===== src/rtl/bcd_conv_arbiter.sv =====
// -----------------------------------------------------------------------------
// bcd_conv_arbiter
//
// Shares one combinational 16-bit binary-to-BCD converter among NREQ (2..4)
// requesters. A requester is granted in IDLE, its operand is registered, the
// converter output is registered one cycle later, and the 5-digit result is
// offered with the requester index over a valid/ready handshake.
//
// Handshake: a result transfers on a rising edge where out_valid and out_ready
// are both high; out_valid stays high and every output holds until then.
// Requesters keep req and their operand stable until they see gnt (a
// combinational, one-cycle, one-hot pulse in the capture cycle).
//
// Build option:
//   BCD_ARB_ROUND_ROBIN_EN  defined   -> round-robin arbitration with pointer ptr
//                           undefined -> fixed priority, lowest index wins
//
// Ports:
//   clk, reset      clock, synchronous active-high reset
//   req   [NREQ]    per-requester request
//   bin   [16*NREQ] operands, requester i on bin[16*i+15:16*i]
//   gnt   [NREQ]    one-hot grant (combinational)
//   out_valid/out_ready  result handshake
//   out_id [2]      requester that owns the result
//   BCD_0..BCD_4    result digits, least to most significant
//   dbg_state_o [2] FSM state: 0 = IDLE, 1 = CONV, 2 = DONE
//   dbg_ptr_o   [2] round-robin pointer (0 when fixed priority)
// -----------------------------------------------------------------------------
module bcd_conv_arbiter #(
    parameter int NREQ = 4
) (
    input  logic                 clk,
    input  logic                 reset,
    input  logic [NREQ-1:0]      req,
    input  logic [16*NREQ-1:0]   bin,
    output logic [NREQ-1:0]      gnt,
    output logic                 out_valid,
    input  logic                 out_ready,
    output logic [1:0]           out_id,
    output logic [3:0]           BCD_0,
    output logic [3:0]           BCD_1,
    output logic [3:0]           BCD_2,
    output logic [3:0]           BCD_3,
    output logic [3:0]           BCD_4,
    output logic [1:0]           dbg_state_o,
    output logic [1:0]           dbg_ptr_o
);

    typedef enum logic [1:0] {
        IDLE = 2'd0,
        CONV = 2'd1,
        DONE = 2'd2
    } state_e;

    state_e      state_q, state_d;
    logic [15:0] op_q;
    logic [1:0]  id_q;
    logic [1:0]  out_id_q;
    logic [19:0] bcd_q;
    logic [19:0] conv_bcd;

    logic            any_req;
    logic [1:0]      win_id;
    logic [15:0]     win_op;
    logic [NREQ-1:0] win_oh;
    int              arb_start;
    int              arb_idx;

`ifdef BCD_ARB_ROUND_ROBIN_EN
    logic [1:0] ptr_q, ptr_d;
    int         ptr_nxt;

    assign arb_start = int'(ptr_q);

    // Pointer moves to the slot after the winner, wrapping at NREQ so it
    // never names a requester that does not exist.
    always_comb begin
        ptr_nxt = int'(win_id) + 1;
        if (ptr_nxt >= NREQ) begin
            ptr_nxt = 0;
        end
        ptr_d = 2'(ptr_nxt);
    end

    assign dbg_ptr_o = ptr_q;
`else
    assign arb_start = 0;
    assign dbg_ptr_o = 2'd0;
`endif

    // Scan requesters starting at arb_start; the first one asserting req wins.
    always_comb begin
        any_req = 1'b0;
        win_id  = 2'd0;
        win_op  = 16'd0;
        win_oh  = '0;
        arb_idx = 0;
        for (int k = 0; k < NREQ; k++) begin
            arb_idx = arb_start + k;
            if (arb_idx >= NREQ) begin
                arb_idx = arb_idx - NREQ;
            end
            if (!any_req && req[arb_idx]) begin
                any_req         = 1'b1;
                win_id          = 2'(arb_idx);
                win_op          = bin[16*arb_idx +: 16];
                win_oh[arb_idx] = 1'b1;
            end
        end
    end

    always_comb begin
        state_d = state_q;
        gnt     = '0;
        unique case (state_q)
            IDLE: begin
                if (any_req) begin
                    gnt     = win_oh;
                    state_d = CONV;
                end
            end
            CONV: state_d = DONE;
            DONE: begin
                if (out_ready) begin
                    state_d = IDLE;
                end
            end
            default: state_d = IDLE;
        endcase
        if (reset) begin
            gnt = '0;
        end
    end

    always_ff @(posedge clk) begin
        if (reset) begin
            state_q  <= IDLE;
            op_q     <= 16'd0;
            id_q     <= 2'd0;
            out_id_q <= 2'd0;
            bcd_q    <= 20'd0;
`ifdef BCD_ARB_ROUND_ROBIN_EN
            ptr_q    <= 2'd0;
`endif
        end else begin
            state_q <= state_d;
            if (state_q == IDLE && any_req) begin
                op_q  <= win_op;
                id_q  <= win_id;
`ifdef BCD_ARB_ROUND_ROBIN_EN
                ptr_q <= ptr_d;
`endif
            end
            if (state_q == CONV) begin
                bcd_q    <= conv_bcd;
                out_id_q <= id_q;
            end
        end
    end

    bin2bcd_16 u_conv (
        .bin_i (op_q),
        .bcd_o (conv_bcd)
    );

    assign out_valid   = (state_q == DONE);
    assign out_id      = out_id_q;
    assign BCD_0       = bcd_q[3:0];
    assign BCD_1       = bcd_q[7:4];
    assign BCD_2       = bcd_q[11:8];
    assign BCD_3       = bcd_q[15:12];
    assign BCD_4       = bcd_q[19:16];
    assign dbg_state_o = state_q;

endmodule

// -----------------------------------------------------------------------------
// bin2bcd_16: combinational double-dabble, 16-bit binary to 5 BCD digits.
//   bin_i [16]  binary operand
//   bcd_o [20]  digits, bcd_o[3:0] least significant
// -----------------------------------------------------------------------------
module bin2bcd_16 (
    input  logic [15:0] bin_i,
    output logic [19:0] bcd_o
);

    // Upper 20 bits accumulate digits, lower 16 bits hold the binary being
    // shifted in. A digit >= 5 gets +3 before each shift so it carries
    // correctly into the next decade after doubling.
    logic [35:0] sh;

    always_comb begin
        sh = {20'd0, bin_i};
        for (int i = 0; i < 16; i++) begin
            for (int d = 0; d < 5; d++) begin
                if (sh[16+4*d +: 4] >= 4'd5) begin
                    sh[16+4*d +: 4] = sh[16+4*d +: 4] + 4'd3;
                end
            end
            sh = sh << 1;
        end
        bcd_o = sh[35:16];
    end

endmodule


===== config.mk =====
export PLATFORM = ihp-sg13g2
export DESIGN_NAME = bcd_conv_arbiter
export DESIGN_NICKNAME = d
export VERILOG_FILES = /design/src/rtl/bcd_conv_arbiter.sv
export SDC_FILE = /design/constraint.sdc
export NUM_CORES = 1
export LEC_CHECK = 0
export BUFFER_PORTS_ARGS = -buffer_cell sg13g2_buf_2
export CAP_MARGIN = 25
export CORE_MARGIN = 17
export CORE_UTILIZATION = 55
export CTS_CLUSTER_DIAMETER = 40
export DETAILED_ROUTE_END_ITERATION = 16
export PLACE_DENSITY = 0.76
export RECOVER_POWER = 100
export SYNTH_ARGS = -nofsm -noshare
export SYNTH_HDL_FRONTEND = slang
export SYNTH_SLANG_ARGS = --single-unit

===== constraint.sdc =====
create_clock -name clk -period 7.15 [get_ports clk]
set_clock_uncertainty 0.1 [all_clocks]
set_input_delay 1.43 -clock clk [delete_from_list [all_inputs] [get_ports clk]]
set_output_delay 1.43 -clock clk [all_outputs]
set_load 0.1 [all_outputs]

### Yosys cells after proc, flatten, opt, wreduce, memory -nomap -nowiden

Index checks and enable logic that the tools add are counted.

| cells by class | value |
|---|---|
| reduce and logical (&&, ||, !) cells | 9 |
| add/subtract/negate cells | 65 |
| muxes and demuxes | 86 |
| magnitude comparators | 65 |
| eq/ne operators | 4 |

Operators with widths:

| kind | count |
|---|---|
| $ge 4x3->1 const B | 60 |
| $mux 4 | 56 |
| $add 4x2->4 const B | 50 |
| $mux 16 | 4 |
| $mux 3 | 14 |
| $add 3x2->3 const B | 10 |
| $mux 2 | 5 |
| $add 1x2->3 const B | 3 |
| $ge 1x3->1 const B | 3 |
| $add 1x2->3 const AB | 2 |
| $ge 1x3->1 const AB | 2 |
| $mux 1 | 6 |
| $pmux 2 s3 | 1 |
| $logic_and 1x1->1 | 4 |
| $logic_not 1->1 | 3 |
| $eq 2x1->1 const B | 1 |
| $eq 2x2->1 const B | 1 |
| $logic_not 2->1 | 1 |
| $ne 2x1->1 const B | 1 |
| $ne 2x2->1 const B | 1 |
| $reduce_and 2->1 | 1 |

| word-level totals | value |
|---|---|
| register bits | 42 |
| output and inout port bits | 31 |
| input bits | 71 |

### Depth between registers and ports, before layout

Gate-level depths: netlist of run 1.

| logic depth | value |
|---|---|
| depth in word-level cells | 30 |
| mapped depth | 29 |
| mapped depth without buffers | 19 |

### Modules after synthesis

From an unflattened synthesis of run 1, not the netlist that was laid out.

| second synthesis, totals | value |
|---|---|
| cell total of the unflattened synthesis | 988 |
| area total of the unflattened synthesis | 11252.0 um2 |

Modules (own cells, without submodules):

| module | area an instance (um2) | times used | cells each |
|---|---|---|---|
| bin2bcd_16 | 7220.4 | 1 | 717 |
| bcd_conv_arbiter | 4031.6 | 1 | 271 |

### Least setup slack after synthesis of run 1

OpenSTA, ideal clock, no wires.

| timing | value |
|---|---|
| kind | input port to output port |
| from | in req[1] |
| to | out gnt[1] |
| setup slack | 2.417 ns |
| arrival time | 3.203 ns |
| stages on the path | 5 |
| required time | 5.620 ns |
| path through | buf_1 buf_1 buf_1 nand2b_1 nor4_1 |

| on the way | value |
|---|---|
| longest elaborated chain between the ends | 11 |
| elaborated cells on any way between the ends | 14 |
| those cells by class | 9 x mux; 5 x reduce/logical |

RTL lines:

| element | line | text |
|---|---|---|
| start: declaration | 34 | `input logic [NREQ-1:0] req,` |
| $logic_and 1x1->1 * | 103 | `if (!any_req && req[arb_idx]) begin` |
| $mux 1 | 103 |  |
| $logic_not 1->1 | 103 |  |
| $logic_and 1x1->1 | 103 |  |
| $mux 1 | 103 |  |
| $logic_not 1->1 | 103 |  |
| $logic_and 1x1->1 | 103 |  |
| $mux 1 | 103 |  |
| $mux 4 * | 117 | `if (any_req) begin` |
| $mux 4 * | 115 | `unique case (state_q)` |
| $mux 4 * | 130 | `if (reset) begin` |
| end: declaration | 36 | `output logic [NREQ-1:0] gnt,` |

Every way passes the cells marked *; elsewhere a longest branch is shown, timed or not.

### Worst setup path after layout of run 1

| timing | value |
|---|---|
| from | reg op_q[12] |
| to | reg bcd_q[13] |

| on the way | value |
|---|---|
| longest elaborated chain between the ends | 24 |
| elaborated cells on any way between the ends | 108 |
| those cells by class | 36 x add/sub; 36 x order compare; 36 x mux |

RTL lines:

| element | line | text |
|---|---|---|
| start: declaration | 56 | `logic [15:0] op_q;` |
| start signal: assignment | 148 | `op_q <= win_op;` |
| $add 4x2->4 / $ge 4x3->1 (equally long branches) | 197, 196 |  |
| $mux 4 * | 196 | `if (sh[16+4*d +: 4] >= 4'd5) begin` |
| $add 4x2->4 / $ge 4x3->1 (equally long branches) | 197, 196 |  |
| $mux 4 | 196 |  |
| $add 4x2->4 / $ge 4x3->1 (equally long branches) | 197, 196 |  |
| $mux 4 | 196 |  |
| $add 4x2->4 / $ge 4x3->1 (equally long branches) | 197, 196 |  |
| $mux 4 | 196 |  |
| [... 8 more ...] | -- |  |
| $add 4x2->4 / $ge 4x3->1 (equally long branches) | 197, 196 |  |
| $mux 4 | 196 |  |
| $add 4x2->4 / $ge 4x3->1 (equally long branches) | 197, 196 |  |
| $mux 4 | 196 |  |
| $add 4x2->4 / $ge 4x3->1 (equally long branches) | 197, 196 |  |
| $mux 4 | 196 |  |
| $add 4x2->4 / $ge 4x3->1 (equally long branches) | 197, 196 |  |
| $mux 4 * | 196 |  |
| end signal: assignment | 155 | `bcd_q <= conv_bcd;` |
| end: declaration | 59 | `logic [19:0] bcd_q;` |

Marked as above.
A chain may end at the register's enable or synchronous reset.

==> metrics.md, run 1 <==
| Metric | Value |
|---|---|
| Status | finished, final reports clean |
| Register area share after synthesis | 0.165 |
| Hold endpoint | bcd_q[15] |
| Top Ports | a little over 100 |
| Relative slew slack | 0.778 |
| Worst-path fanout max | 8 |
| Final Hold Viols | 0 |
| Gpl congestion | ~0.62 |
| Cell breakdown of the critical path | buf_1 -> buf_1 -> nor2_1 -> nand3_1 -> a21oi_1 -> nor4_1 -> buf_1 -> nor4_1 -> o21ai_1 -> nand4_1 -> o21ai_1 -> mux2_1 -> a22oi_1 -> buf_1 -> a21oi_1 -> buf_1 -> nor2_1 -> a221oi_1 -> nand2_1 -> nor2_1 -> a221oi_1 -> mux2_1 -> a221oi_1 -> nor2_1 |
| GR Overflow Total | 0 |
| Die H | 183 µm |
| CTS Buf Count | 9 |
| Root Buffer | buf_8 |
| Cts repair resizes | 0 |
| Vias/cell | 6.69 |
| R2R setup slack | 2040 ps |
| WHS Path Cells | 2 |
| Initial antenna violation count | 0 |
| Pin count of the biggest net entering global routing | 9 |
| Via count | 7957 |
| Leakage Power | 567 nW |
| Measured slew at the worst slew-check pin | 557 ps |
| GRT Overall Usage | 0.109 |
| TNS Setup | 0 ps |
| Power per Cell Area | 224 mW/mm² |
| I/O Buffers | 98 |
| Sink Count | between 40 and 50 |
| Row Count | 38 |
| Drt pass-1 iters | 5 |
| Crit-path leading delay family | compound AO/OA/AOI/OAI gates |
| CP Class | flop to flop |
| Worst Setup End Kind | flop |
| Pins over their fanout limit | 0 |
| Reg clk slew, reported paths | 30 ps |
| Final Slew Violations | 0 |
| Dpl hpwl | between 20000 and 25000 µm |
| Commonest non-fill, non-tap cell in the layout | nand2_1 |
| Hold wc startpoint | bcd_q[15] |
| Cts hold-fix bufs | 0 |
| Synth Flop Type | dfrbpq_1 |
| WP buf/inv | 5 |
| Final WL | 27300 µm |
| Core area | 0.0213 mm² |
| Area Overhead vs Synth | 6.42% |
| Synthesized flop and latch total | 41 |
| Tot Pwr | 0.00290 W |
| Vias in the first global route | roughly 7600 |
| Die Width | around 180 µm |
| Synth warnings | 1 |
| VDD IR-drop max | roughly 12 mV |
| RSZ-0062 raised after global routing | no |
| Wire per inst | 23.0 µm |
| R2r worst-path depth | 24 |
| Commonest non-fill, non-tap cells in the layout | nand2_1, buf_1, o21ai_1 |
| Worst r2r src | op_q[12] |
| Slowest CP cell | a221oi_1 |
| Final Setup Violations | 0 |
| Die area | ~0.033 mm² |
| Clock Tree Buf Depth | 2 |
| First-pass GRT wire length | 45200 µm |
| Final cycle utilization of the critical path | 0.715 |
| CTS tree | built |
| DRT Metal2 WL | 13400 µm |
| Type of the tightest min-delay check | flop to flop |
| Worst EP arrival | 5060 ps |
| DR WL Metal4 | 1260 µm |
| Max-Cap Viols | 0 |
| Most common cell on crit path | buf_1 |
| Distinct cell type count after synthesis | 41 |
| ANT nets after route | 0 |
| Synthesized area per cell | 11.3 µm² |
| Post-CTS setup buffers | 0 |
| FF-to-FF End | bcd_q[13] |
| Share of layout cells above drive strength 1 | 0.0849 |
| Starting Density | 0.570 |
| Tap Count | 0 |
| DRC violations left | 0 |
| Final nets | 1255 |
| Synthesized area | 0.0122 mm² |
| Max incr delay on CP | 410 ps |
| Post-synthesis cell count | ~1100 |
| Ant diodes | 0 |
| H-tree levels | 3 |
| Time the worst path needs with I/O delays and setup | 5110 ps |
| Max Clock Freq | 196 MHz |
| Worst path required time | 7100 ps |
| DR WL Metal3 | 12600 µm |
| Nature of the critical path startpoint | flop |
| DRT iter0 DRCs | 636 |
| Later-pin clock latency in the skew report | 170 ps |
==> flip-flops by register name, indices dropped and copies added (netlist names) <==
name / flops
bcd_q: 19
dbg_state_o: 2
id_q: 2
op_q: 16
out_id: 2
==> cell usage after synthesis (3+ instances only) <==
cell type | instances | area share
nand2_1 | 119 | 0.071
o21ai_1 | 110 | 0.082
a21oi_1 | 106 | 0.079
nor2_1 | 101 | 0.060
buf_1 | 85 | 0.051
nand3_1 | 56 | 0.042
a221oi_1 | 53 | 0.063
dfrbpq_1 | 41 | 0.17
nor3_1 | 38 | 0.028
and2_1 | 32 | 0.024
a21o_1 | 30 | 0.031
a22oi_1 | 25 | 0.022
buf_2 | 25 | 0.019
nand2b_1 | 24 | 0.018
nand3b_1 | 22 | 0.023
mux2_1 | 21 | 0.031
inv_1 | 19 | 0.0085
nand4_1 | 19 | 0.017
nor2b_1 | 17 | 0.013
or2_1 | 17 | 0.013
nor4_1 | 16 | 0.014
and3_1 | 11 | 0.011
buf_4 | 10 | 0.012
a21oi_2 | 9 | 0.011
buf_8 | 9 | 0.017
or4_1 | 9 | 0.011
xnor2_1 | 9 | 0.011
and4_1 | 6 | 0.0072
or3_1 | 6 | 0.0063
nor2_2 | 4 | 0.0036
nor2b_2 | 4 | 0.0042
nor4_2 | 4 | 0.0072
inv_2 | 3 | 0.0018
mux4_1 | 3 | 0.0094
nand2_2 | 3 | 0.0027
nor3_2 | 3 | 0.0040
==> power breakdown <==
part | switching, W | internal, W | total [W]
combinational | 0.00150 | 0.000851 | 0.00235
clock | 0.0000684 | 0.0000955 | 0.000164
sequential | 0.0000192 | 0.000371 | 0.000390
total | 0.00158 | 0.00132 | 0.00290
==> tightest hold or removal path: cells and delay by family (launching register included) <==
family | cells | cell delay [ps]
flip-flops | 1 | 180
AND/OR/NAND/NOR | 1 | 40
AO/OA/AOI/OAI | 1 | 40
==> routing by layer <==
| metal | up-vias | global-route usage | part of all wire |
|---|---|---|---|
| Metal1 | 4054 | - | - |
| Metal2 | 3612 | 0.271 | 0.49 |
| Metal3 | 284 | 0.173 | 0.46 |
| Metal4 | 7 | 0.00255 | 0.046 |
| Metal5 | - | 0 | 0.0015 |
==> area by class of cell <==
class / instances / area, µm²
Clock buffer: 9 / 212
Clock inverter: 7 / 38.1
Fill cell: 1264 / 8370
Inverter: 22 / 125
Multi-Input combinational cell: 880 / 8760
Sequential cell: 41 / 2010
Tie cell: 44 / 319
Timing Repair Buffer: 186 / 1470
==> metrics by stage <==
| stage | instance area, µm² | setup WS [ps] | cells | hold slack, ps | util |
|---|---|---|---|---|---|
| floorplan | 12500 | 2420 | 1116 | 173 | - |
| global placement | 12800 | 2560 | 1173 | 177 | 0.600 |
| detailed placement | 12800 | 2290 | 1173 | 182 | 0.600 |
| CTS | 13000 | 2260 | 1189 | 192 | 0.612 |
| global route | 12900 | 1550 | 1189 | 204 | 0.607 |
| finish | 12900 | 2040 | 1189 | 187 | 0.607 |
==> logic make-up after synthesis <==
family | after synthesis | share of synthesized area
AO/OA/AOI/OAI | 334 | 0.290
XOR/XNOR | 10 | 0.0119
buffers and inverters | 151 | 0.109
flip-flops | 41 | 0.165
multiplexers | 24 | 0.0408
other | 2 | 0.00119
AND/OR/NAND/NOR | 512 | 0.381
==> worst max path at each step <==
stage	startpoint	to	slack [ps]	cells past startpoint
final	op_q[12]	bcd_q[13]	2040	24
after global routing	op_q[12]	bcd_q[13]	1550	24
after CTS	op_q[12]	bcd_q[13]	2260	23
after detailed placement	op_q[12]	bcd_q[13]	2290	23
after global placement	op_q[12]	bcd_q[13]	2560	23
after floorplan	req[1]	gnt[1]	2420	5
Power figures use the tool's default switching activity.
==> run 2, diff against run 1 <==
Settings changed: PLACE_DENSITY 0.76 to 0.79.
Clock period 7.15 ns to 4.6 ns, I/O delays scaled along.
==> run 2 against run 1 <==
Compared with the run above:
- global-route usage about the same
- worst hold slack improved by 4.5 ps
- non-clock buffer count grew 25
- routed wire length fell by 0.37%
- fmax grew 21%
- critical endpoint is now bcd_q[14]
- largest power group unchanged
- highest routed layer unchanged
==> metrics.md, run 2 (synthesis results as in run 1) <==
| Metric | Value |
|---|---|
| Cell breakdown of the critical path | buf_1 -> nor2_2 -> a22oi_1 -> o21ai_1 -> nor4_2 -> buf_1 -> a21oi_1 -> mux4_1 -> nor4_2 -> a21oi_2 -> mux2_1 -> or4_1 -> buf_1 -> nand2_2 -> nand2_1 -> a221oi_1 -> nand2_2 -> a21o_1 -> a221oi_1 -> buf_1 -> buf_1 -> nor2_1 -> or4_1 -> a21oi_1 (was buf_1 -> buf_1 -> nor2_1 -> nand3_1 -> a21oi_1 -> nor4_1 -> buf_1 -> nor4_1 -> o21ai_1 -> nand4_1 -> o21ai_1 -> mux2_1 -> a22oi_1 -> buf_1 -> a21oi_1 -> buf_1 -> nor2_1 -> a221oi_1 -> nand2_1 -> nor2_1 -> a221oi_1 -> mux2_1 -> a221oi_1 -> nor2_1) |
| Dpl hpwl | 21800 µm (was 22000 µm) |
| DRT iter0 DRCs | 699 (was 636) |
| Leakage Power | 555 nW (was 567 nW) |
| Placed cells | 1187 (was 1173) |
| Wire per inst | 22.4 µm (was 23.0 µm) |
| Nature of the critical path startpoint | flop (unchanged) |
| H-tree levels | 3 (unchanged) |
| Initial antenna violation count | 0 (unchanged) |
| Max-Cap Viols | 0 (unchanged) |
| Reg clk slew, reported paths | 30 ps (about the same) |
| Most common cell on crit path | buf_1 (unchanged) |
| Ant diodes | 0 (unchanged) |
| I/O Buffers | 98 (unchanged) |
| Drt pass-1 iters | 5 (unchanged) |
| Clock Tree Buf Depth | 2 (unchanged) |
| Starting Density | 0.570 (unchanged) |
| TNS Setup | 0 ps (unchanged) |
| R2r worst-path depth | 24 (unchanged) |
| CP Class | flop to flop (unchanged) |
| Root Buffer | buf_8 (unchanged) |
| Max incr delay on CP | 270 ps (was 410 ps) |
| R2R setup slack | 390 ps (was 2040 ps) |
| Row Count | 38 (unchanged) |
| Pins over their fanout limit | 0 (unchanged) |
| Area Overhead vs Synth | 8.42% (was 6.42%) |
| Final WL | 27200 µm (was 27300 µm) |
| GRT Overall Usage | 0.109 (about the same) |
| Top Ports | 102 (unchanged) |
| Tap Count | 0 (unchanged) |
| Later-pin clock latency in the skew report | 170 ps (about the same) |
| Worst path required time | 4550 ps (was 7100 ps) |
| Final Setup Violations | 0 (unchanged) |
| RSZ-0062 raised after global routing | no (unchanged) |
| Final nets | 1280 (was 1255) |
| Hold endpoint | bcd_q[5] (was bcd_q[15]) |
| Max Clock Freq | 237 MHz (was 196 MHz) |
| Logic pwr share | 0.814 (was 0.809) |
| Commonest non-fill, non-tap cells in the layout | buf_1, nand2_1, o21ai_1 (was nand2_1, buf_1, o21ai_1) |
| Relative slew slack | 0.770 (was 0.778) |
| Die area | 0.0334 mm² (unchanged) |
| Vias/cell | 6.68 (was 6.69) |
| Share of layout cells above drive strength 1 | 0.0923 (was 0.0849) |
| Via count | 8110 (was 7957) |
| FF-to-FF End | bcd_q[14] (was bcd_q[13]) |
| Final cycle utilization of the critical path | 0.916 (was 0.715) |
| Worst EP arrival | 4170 ps (was 5060 ps) |
| DRC violations left | 0 (unchanged) |
| Clock power share | 0.055 (was 0.057) |
| Commonest non-fill, non-tap cell in the layout | buf_1 (was nand2_1) |
| Slowest CP cell | or4_1 (was a221oi_1) |
| First-pass GRT wire length | 45300 µm (was 45200 µm) |
| ANT nets after route | 0 (unchanged) |
| Power per Cell Area | 351 mW/mm² (was 224 mW/mm²) |
| Regs by FF count | bcd_q (19), op_q (16) (unchanged) |
| Final Hold Viols | 0 (unchanged) |
| Max reg flops | 19 (unchanged) |
| Sink Count | 41 (unchanged) |
| CTS Buf Count | 9 (unchanged) |
| Layout Cells excl Fill | 1214 (was 1189) |
| Hold wc startpoint | bcd_q[5] (was bcd_q[15]) |
| WHS Path Cells | 2 (unchanged) |
| Die Width | 183 µm (unchanged) |
| Measured slew at the worst slew-check pin | 577 ps (was 557 ps) |
| Final Slew Violations | 0 (unchanged) |
| GR Overflow Total | 0 (unchanged) |
| Time the worst path needs with I/O delays and setup | 4210 ps (was 5110 ps) |
| Gpl congestion | 0.607 (was 0.624) |
| VDD IR-drop max | 22.3 mV (was 12.0 mV) |
| Vias in the first global route | 7761 (was 7646) |
| Register bank with the most flops | bcd_q (unchanged) |
| Core area | 0.0213 mm² (unchanged) |
| Die H | 183 µm (unchanged) |
| WP buf/inv | 5 (unchanged) |
| Sequential power share | 0.132 (was 0.135) |
| Int Power | 0.00212 W (was 0.00132 W) |
| Worst r2r src | op_q[14] (was op_q[12]) |
| CTS tree | built (unchanged) |
| Sw Ratio | 0.542 (was 0.546) |
| Pin count of the biggest net entering global routing | 9 (unchanged) |
| Crit-path leading delay family | simple AND/OR/NAND/NOR gates (was compound AO/OA/AOI/OAI gates) |
| Worst-path fanout max | 7 (was 8) |
| Worst Setup End Kind | flop (unchanged) |
| Type of the tightest min-delay check | flop to flop (unchanged) |
| Status | finished, final reports clean (unchanged) |
| Net Sw Power | 0.00251 W (was 0.00158 W) |
run 2: cell count changes in the layout (fill, tap and decap cells not counted), sizes merged:
cell  before  now
buf      195  220
run 2: through the flow:
stage	worst slack (ps)	area [µm²]	util	hold slack, ps	power (W)
6_report	387	13200	0.618	191	0.00462
5_1_grt	31.9	13200	0.618	207	0.00504
4_1_cts	190	13100	0.617	194	0.00453
3_5_place_dp	205	12900	0.605	186	0.00425
3_3_place_gp	282	12900	0.605	181	0.00421
2_1_floorplan	887	12500	-	173	0.00375
run 2: cell type report:
| class | instances | area, µm² |
|---|---|---|
| clock inverter | 7 | 38.1 |
| fill | 1233 | 8130 |
| sequential | 41 | 2010 |
| multi-input combinational | 880 | 8810 |
| inverter | 22 | 125 |
| tie | 44 | 319 |
| clock buffer | 9 | 212 |
| timing repair buffer | 211 | 1660 |
run 2: how the worst max path moves through the flow:
stage                     slack (ps)  startpoint  depth (start not counted)   endpoint
after floorplan                  890      req[1]                          5     gnt[1]
after global placement           280    op_q[14]                         22  bcd_q[13]
after detailed placement         210    op_q[14]                         23  bcd_q[13]
after CTS                        190    op_q[14]                         23  bcd_q[13]
after global routing              30    op_q[12]                         23  bcd_q[11]
final                            390    op_q[14]                         24  bcd_q[14]
run 2: repair_timing:
item                       in CTS  in global routing
resized for setup               0                  1
setup endpoints to repair       0                 12
hold endpoints to repair        0                  0
setup buffers                   0                 11
hold buffers                    0                  0
run 2: worst min-delay path, stage by stage, from the launching register on:
cell and delay, ps:
dfrbpq_1 170, nand3_1 40, o21ai_1 40
run 2: power groups by stage:
stage | clock network (W) | logic, W | registers, W
global placement | 0 | 0.00360 | 0.000611
finish | 0.000253 | 0.00376 | 0.000608
floorplan | 0 | 0.00299 | 0.000760
detailed placement | 0 | 0.00364 | 0.000613
global route | 0.000277 | 0.00415 | 0.000614
CTS | 0.000261 | 0.00366 | 0.000609
run 2: layer usage:
metal | vias up | wire, µm | track usage
Metal1 | 4103 | - | -
Metal2 | 3651 | 13100 | 0.270
Metal3 | 350 | 12600 | 0.176
Metal4 | 6 | 1490 | 0
Metal5 | - | 23 | 0
==> run 3, diff against run 2 <==
--- a/config.mk
+++ b/config.mk
@@ -9,8 +9,8 @@
 export CAP_MARGIN = 25
 export CORE_MARGIN = 17
-export CORE_UTILIZATION = 55
+export CORE_UTILIZATION = 56
 export CTS_CLUSTER_DIAMETER = 40
 export DETAILED_ROUTE_END_ITERATION = 16
-export PLACE_DENSITY = 0.79
+export PLACE_DENSITY = 0.8
 export RECOVER_POWER = 100
 export SYNTH_ARGS = -nofsm -noshare
==> constraint.sdc (replaced) <==
create_clock -name clk -period 4.6 [get_ports clk]
set_clock_uncertainty 0.1 [all_clocks]
set_input_delay 0.46 -clock clk [delete_from_list [all_inputs] [get_ports clk]]
set_output_delay 0.46 -clock clk [all_outputs]
set_load 0.1 [all_outputs]
==> run 3 against run 2 <==
Compared with the run above:
- flip-flop and latch count did not move
- utilization rose by 0.68 points
- routed wire length rose by 1.3%
- sequential share of layout area barely moved
- register-to-register slack got worse by 99 ps
- critical path depth fell by 1
- sequential power barely moved
- critical path type unchanged
- largest power group unchanged
==> metrics.md, run 3 (synthesis results as in run 1) <==
| Metric | Value |
|---|---|
| Final WL | 27600 µm (was 27200 µm) |
| Measured slew at the worst slew-check pin | 547 ps (was 577 ps) |
| Drt pass-1 iters | 7 (was 5) |
| Area of the multi-input gates | 0.00882 mm² (was 0.00881 mm²) |
| Register bank with the most flops | bcd_q (unchanged) |
| Worst setup path end | bcd_q[13] (was bcd_q[14]) |
| Via count | 8069 (was 8110) |
| FF-to-FF End | bcd_q[13] (was bcd_q[14]) |
| H-tree levels | 3 (unchanged) |
| Row Count | 38 (unchanged) |
| Nature of the critical path startpoint | flop (unchanged) |
| Final Hold Viols | 0 (unchanged) |
| DRT Metal2 WL | 13600 µm (was 13100 µm) |
| Die Width | 181 µm (was 183 µm) |
| GRT Overall Usage | 0.110 (was 0.109) |
| Vias in the first global route | 7685 (was 7761) |
| Register area | 0.00201 mm² (unchanged) |
| DRT iter0 DRCs | 543 (was 699) |
| Tap Count | 0 (unchanged) |
| Final cycle utilization of the critical path | 0.937 (was 0.916) |
| Time the worst path needs with I/O delays and setup | 4310 ps (was 4210 ps) |
| I/O Buffers | 98 (unchanged) |
| Critical path origin | op_q[11] (was op_q[14]) |
| Die area | 0.0329 mm² (was 0.0334 mm²) |
| Sink Count | 41 (unchanged) |
| Area Overhead vs Synth | 8.55% (was 8.42%) |
| Post-layout util | 0.625 (was 0.618) |
| First-pass GRT wire length | 45300 µm (about the same) |
| Later-pin clock latency in the skew report | 180 ps (was 170 ps) |
| Max reg flops | 19 (unchanged) |
| Fillers | 1244 (was 1233) |
| CP Class | flop to flop (unchanged) |
| Worst EP arrival | 4270 ps (was 4170 ps) |
| Final nets | 1279 (was 1280) |
| Starting Density | 0.576 (was 0.570) |
| Layout Cells excl Fill | 1213 (was 1214) |
| Share of layout cells above drive strength 1 | 0.0998 (was 0.0923) |
| Pin count of the biggest net entering global routing | 9 (unchanged) |
| Worst-path fanout max | 8 (was 7) |
| R2r worst-path depth | 23 (was 24) |
| DR WL Metal3 | 12300 µm (was 12600 µm) |
| TNS Setup | 0 ps (unchanged) |
| Cts hold-fix bufs | 0 (unchanged) |
| Commonest non-fill, non-tap cell in the layout | buf_1 (unchanged) |
| Hold WS | 192 ps (was 191 ps) |
| Hold wc startpoint | bcd_q[9] (was bcd_q[5]) |
| Power per Cell Area | 354 mW/mm² (was 351 mW/mm²) |
| Placed cells | 1184 (was 1187) |
| Ant diodes | 0 (unchanged) |
| Relative slew slack | 0.782 (was 0.770) |
| CTS Buf Count | 9 (unchanged) |
| Root Buffer | buf_8 (unchanged) |
| Gpl congestion | 0.605 (was 0.607) |
| Pins over their fanout limit | 0 (unchanged) |
| Reg clk slew, reported paths | 30 ps (about the same) |
| Top Ports | 102 (unchanged) |
| Final Slew Violations | 0 (unchanged) |
| Max-Cap Viols | 0 (unchanged) |
| Regs by FF count | bcd_q (19), op_q (16) (unchanged) |
| Final Setup Violations | 0 (unchanged) |
| Top Metal Used | Metal5 (unchanged) |
| VDD IR-drop max | 11.9 mV (was 22.3 mV) |
| Core area | 0.0211 mm² (was 0.0213 mm²) |
| Max Clock Freq | 232 MHz (was 237 MHz) |
| Dpl hpwl | 22000 µm (was 21800 µm) |
| CTS tree | built (unchanged) |
| Worst Setup End Kind | flop (unchanged) |
| Commonest non-fill, non-tap cells in the layout | buf_1, nand2_1, o21ai_1 (unchanged) |
| Leakage Power | 538 nW (was 555 nW) |
| Clock Tree Buf Depth | 2 (unchanged) |
| Wire per inst | 22.7 µm (was 22.4 µm) |
| Die H | 181 µm (was 183 µm) |
| Worst r2r src | op_q[11] (was op_q[14]) |
| DR WL Metal4 | 1610 µm (was 1490 µm) |
| R2R setup slack | 290 ps (was 390 ps) |
| DRC violations left | 0 (unchanged) |
| Worst path required time | 4560 ps (was 4550 ps) |
| Initial antenna violation count | 0 (unchanged) |
| ANT nets after route | 0 (unchanged) |
| Status | finished, final reports clean (unchanged) |
| Type of the tightest min-delay check | flop to flop (unchanged) |
| GR Overflow Total | 0 (unchanged) |
| Vias/cell | 6.65 (was 6.68) |
## run 3: metal layers
metal,vias up,global-route usage
Metal1,4103,-
Metal2,3633,0.284
Metal3,329,0.171
Metal4,4,0.000136
Metal5,-,0
## run 3: power breakdown
group          switching [W]  internal (W)  total (W)
clock network       0.000108      0.000148   0.000257
logic                0.00240       0.00140    0.00380
registers          0.0000299      0.000577   0.000606
total                0.00254       0.00212    0.00466
## run 3: worst max-delay path: stages, from the launching register on
cell,delay [ps]
dfrbpq_1,230
buf_1,140
buf_1,170
or2_1,140
nor2_1,60
a22oi_1,80
a22oi_1,150
o21ai_1,200
mux4_1,270
nand4_1,200
o21ai_1,210
buf_1,220
a21oi_1,150
a221oi_1,370
nor3_1,100
a221oi_1,310
nand2_1,310
nor2_2,130
a221oi_1,100
buf_2,130
buf_1,80
xnor2_1,110
a221oi_1,170
nor2_1,70
## run 3: worst min path at each step
| stage | endpoint | slack [ps] | cells past startpoint |
|---|---|---|---|
| after global placement | bcd_q[5] | 180 | 2 |
| after floorplan | out_id[0] | 170 | 2 |
| after global routing | bcd_q[9] | 210 | 2 |
| after CTS | bcd_q[5] | 200 | 2 |
| after detailed placement | bcd_q[5] | 190 | 2 |
| final | bcd_q[9] | 190 | 2 |
## run 3: layout make-up
cell class | count | area share
multi-input combinational | 880 | 0.669
sequential | 41 | 0.152
timing repair buffer | 210 | 0.126
tie | 44 | 0.0242
clock buffer | 9 | 0.0161
inverter | 22 | 0.00949
clock inverter | 7 | 0.00289
## run 3: timing repair
item / 4_1_cts / 5_1_grt
setup endpoints to repair: 0 / 11
setup buffers: 0 / 13
gates resized for setup: 0 / 6
## run 3: through the flow
step | worst slack [ps] | power [W] | instance area, µm²
floorplan | 1130 | 0.00375 | 12500
global placement | 217 | 0.00420 | 12900
detailed placement | 146 | 0.00426 | 12900
CTS | 123 | 0.00456 | 13100
global route | -53.7 | 0.00507 | 13200
finish | 288 | 0.00466 | 13200
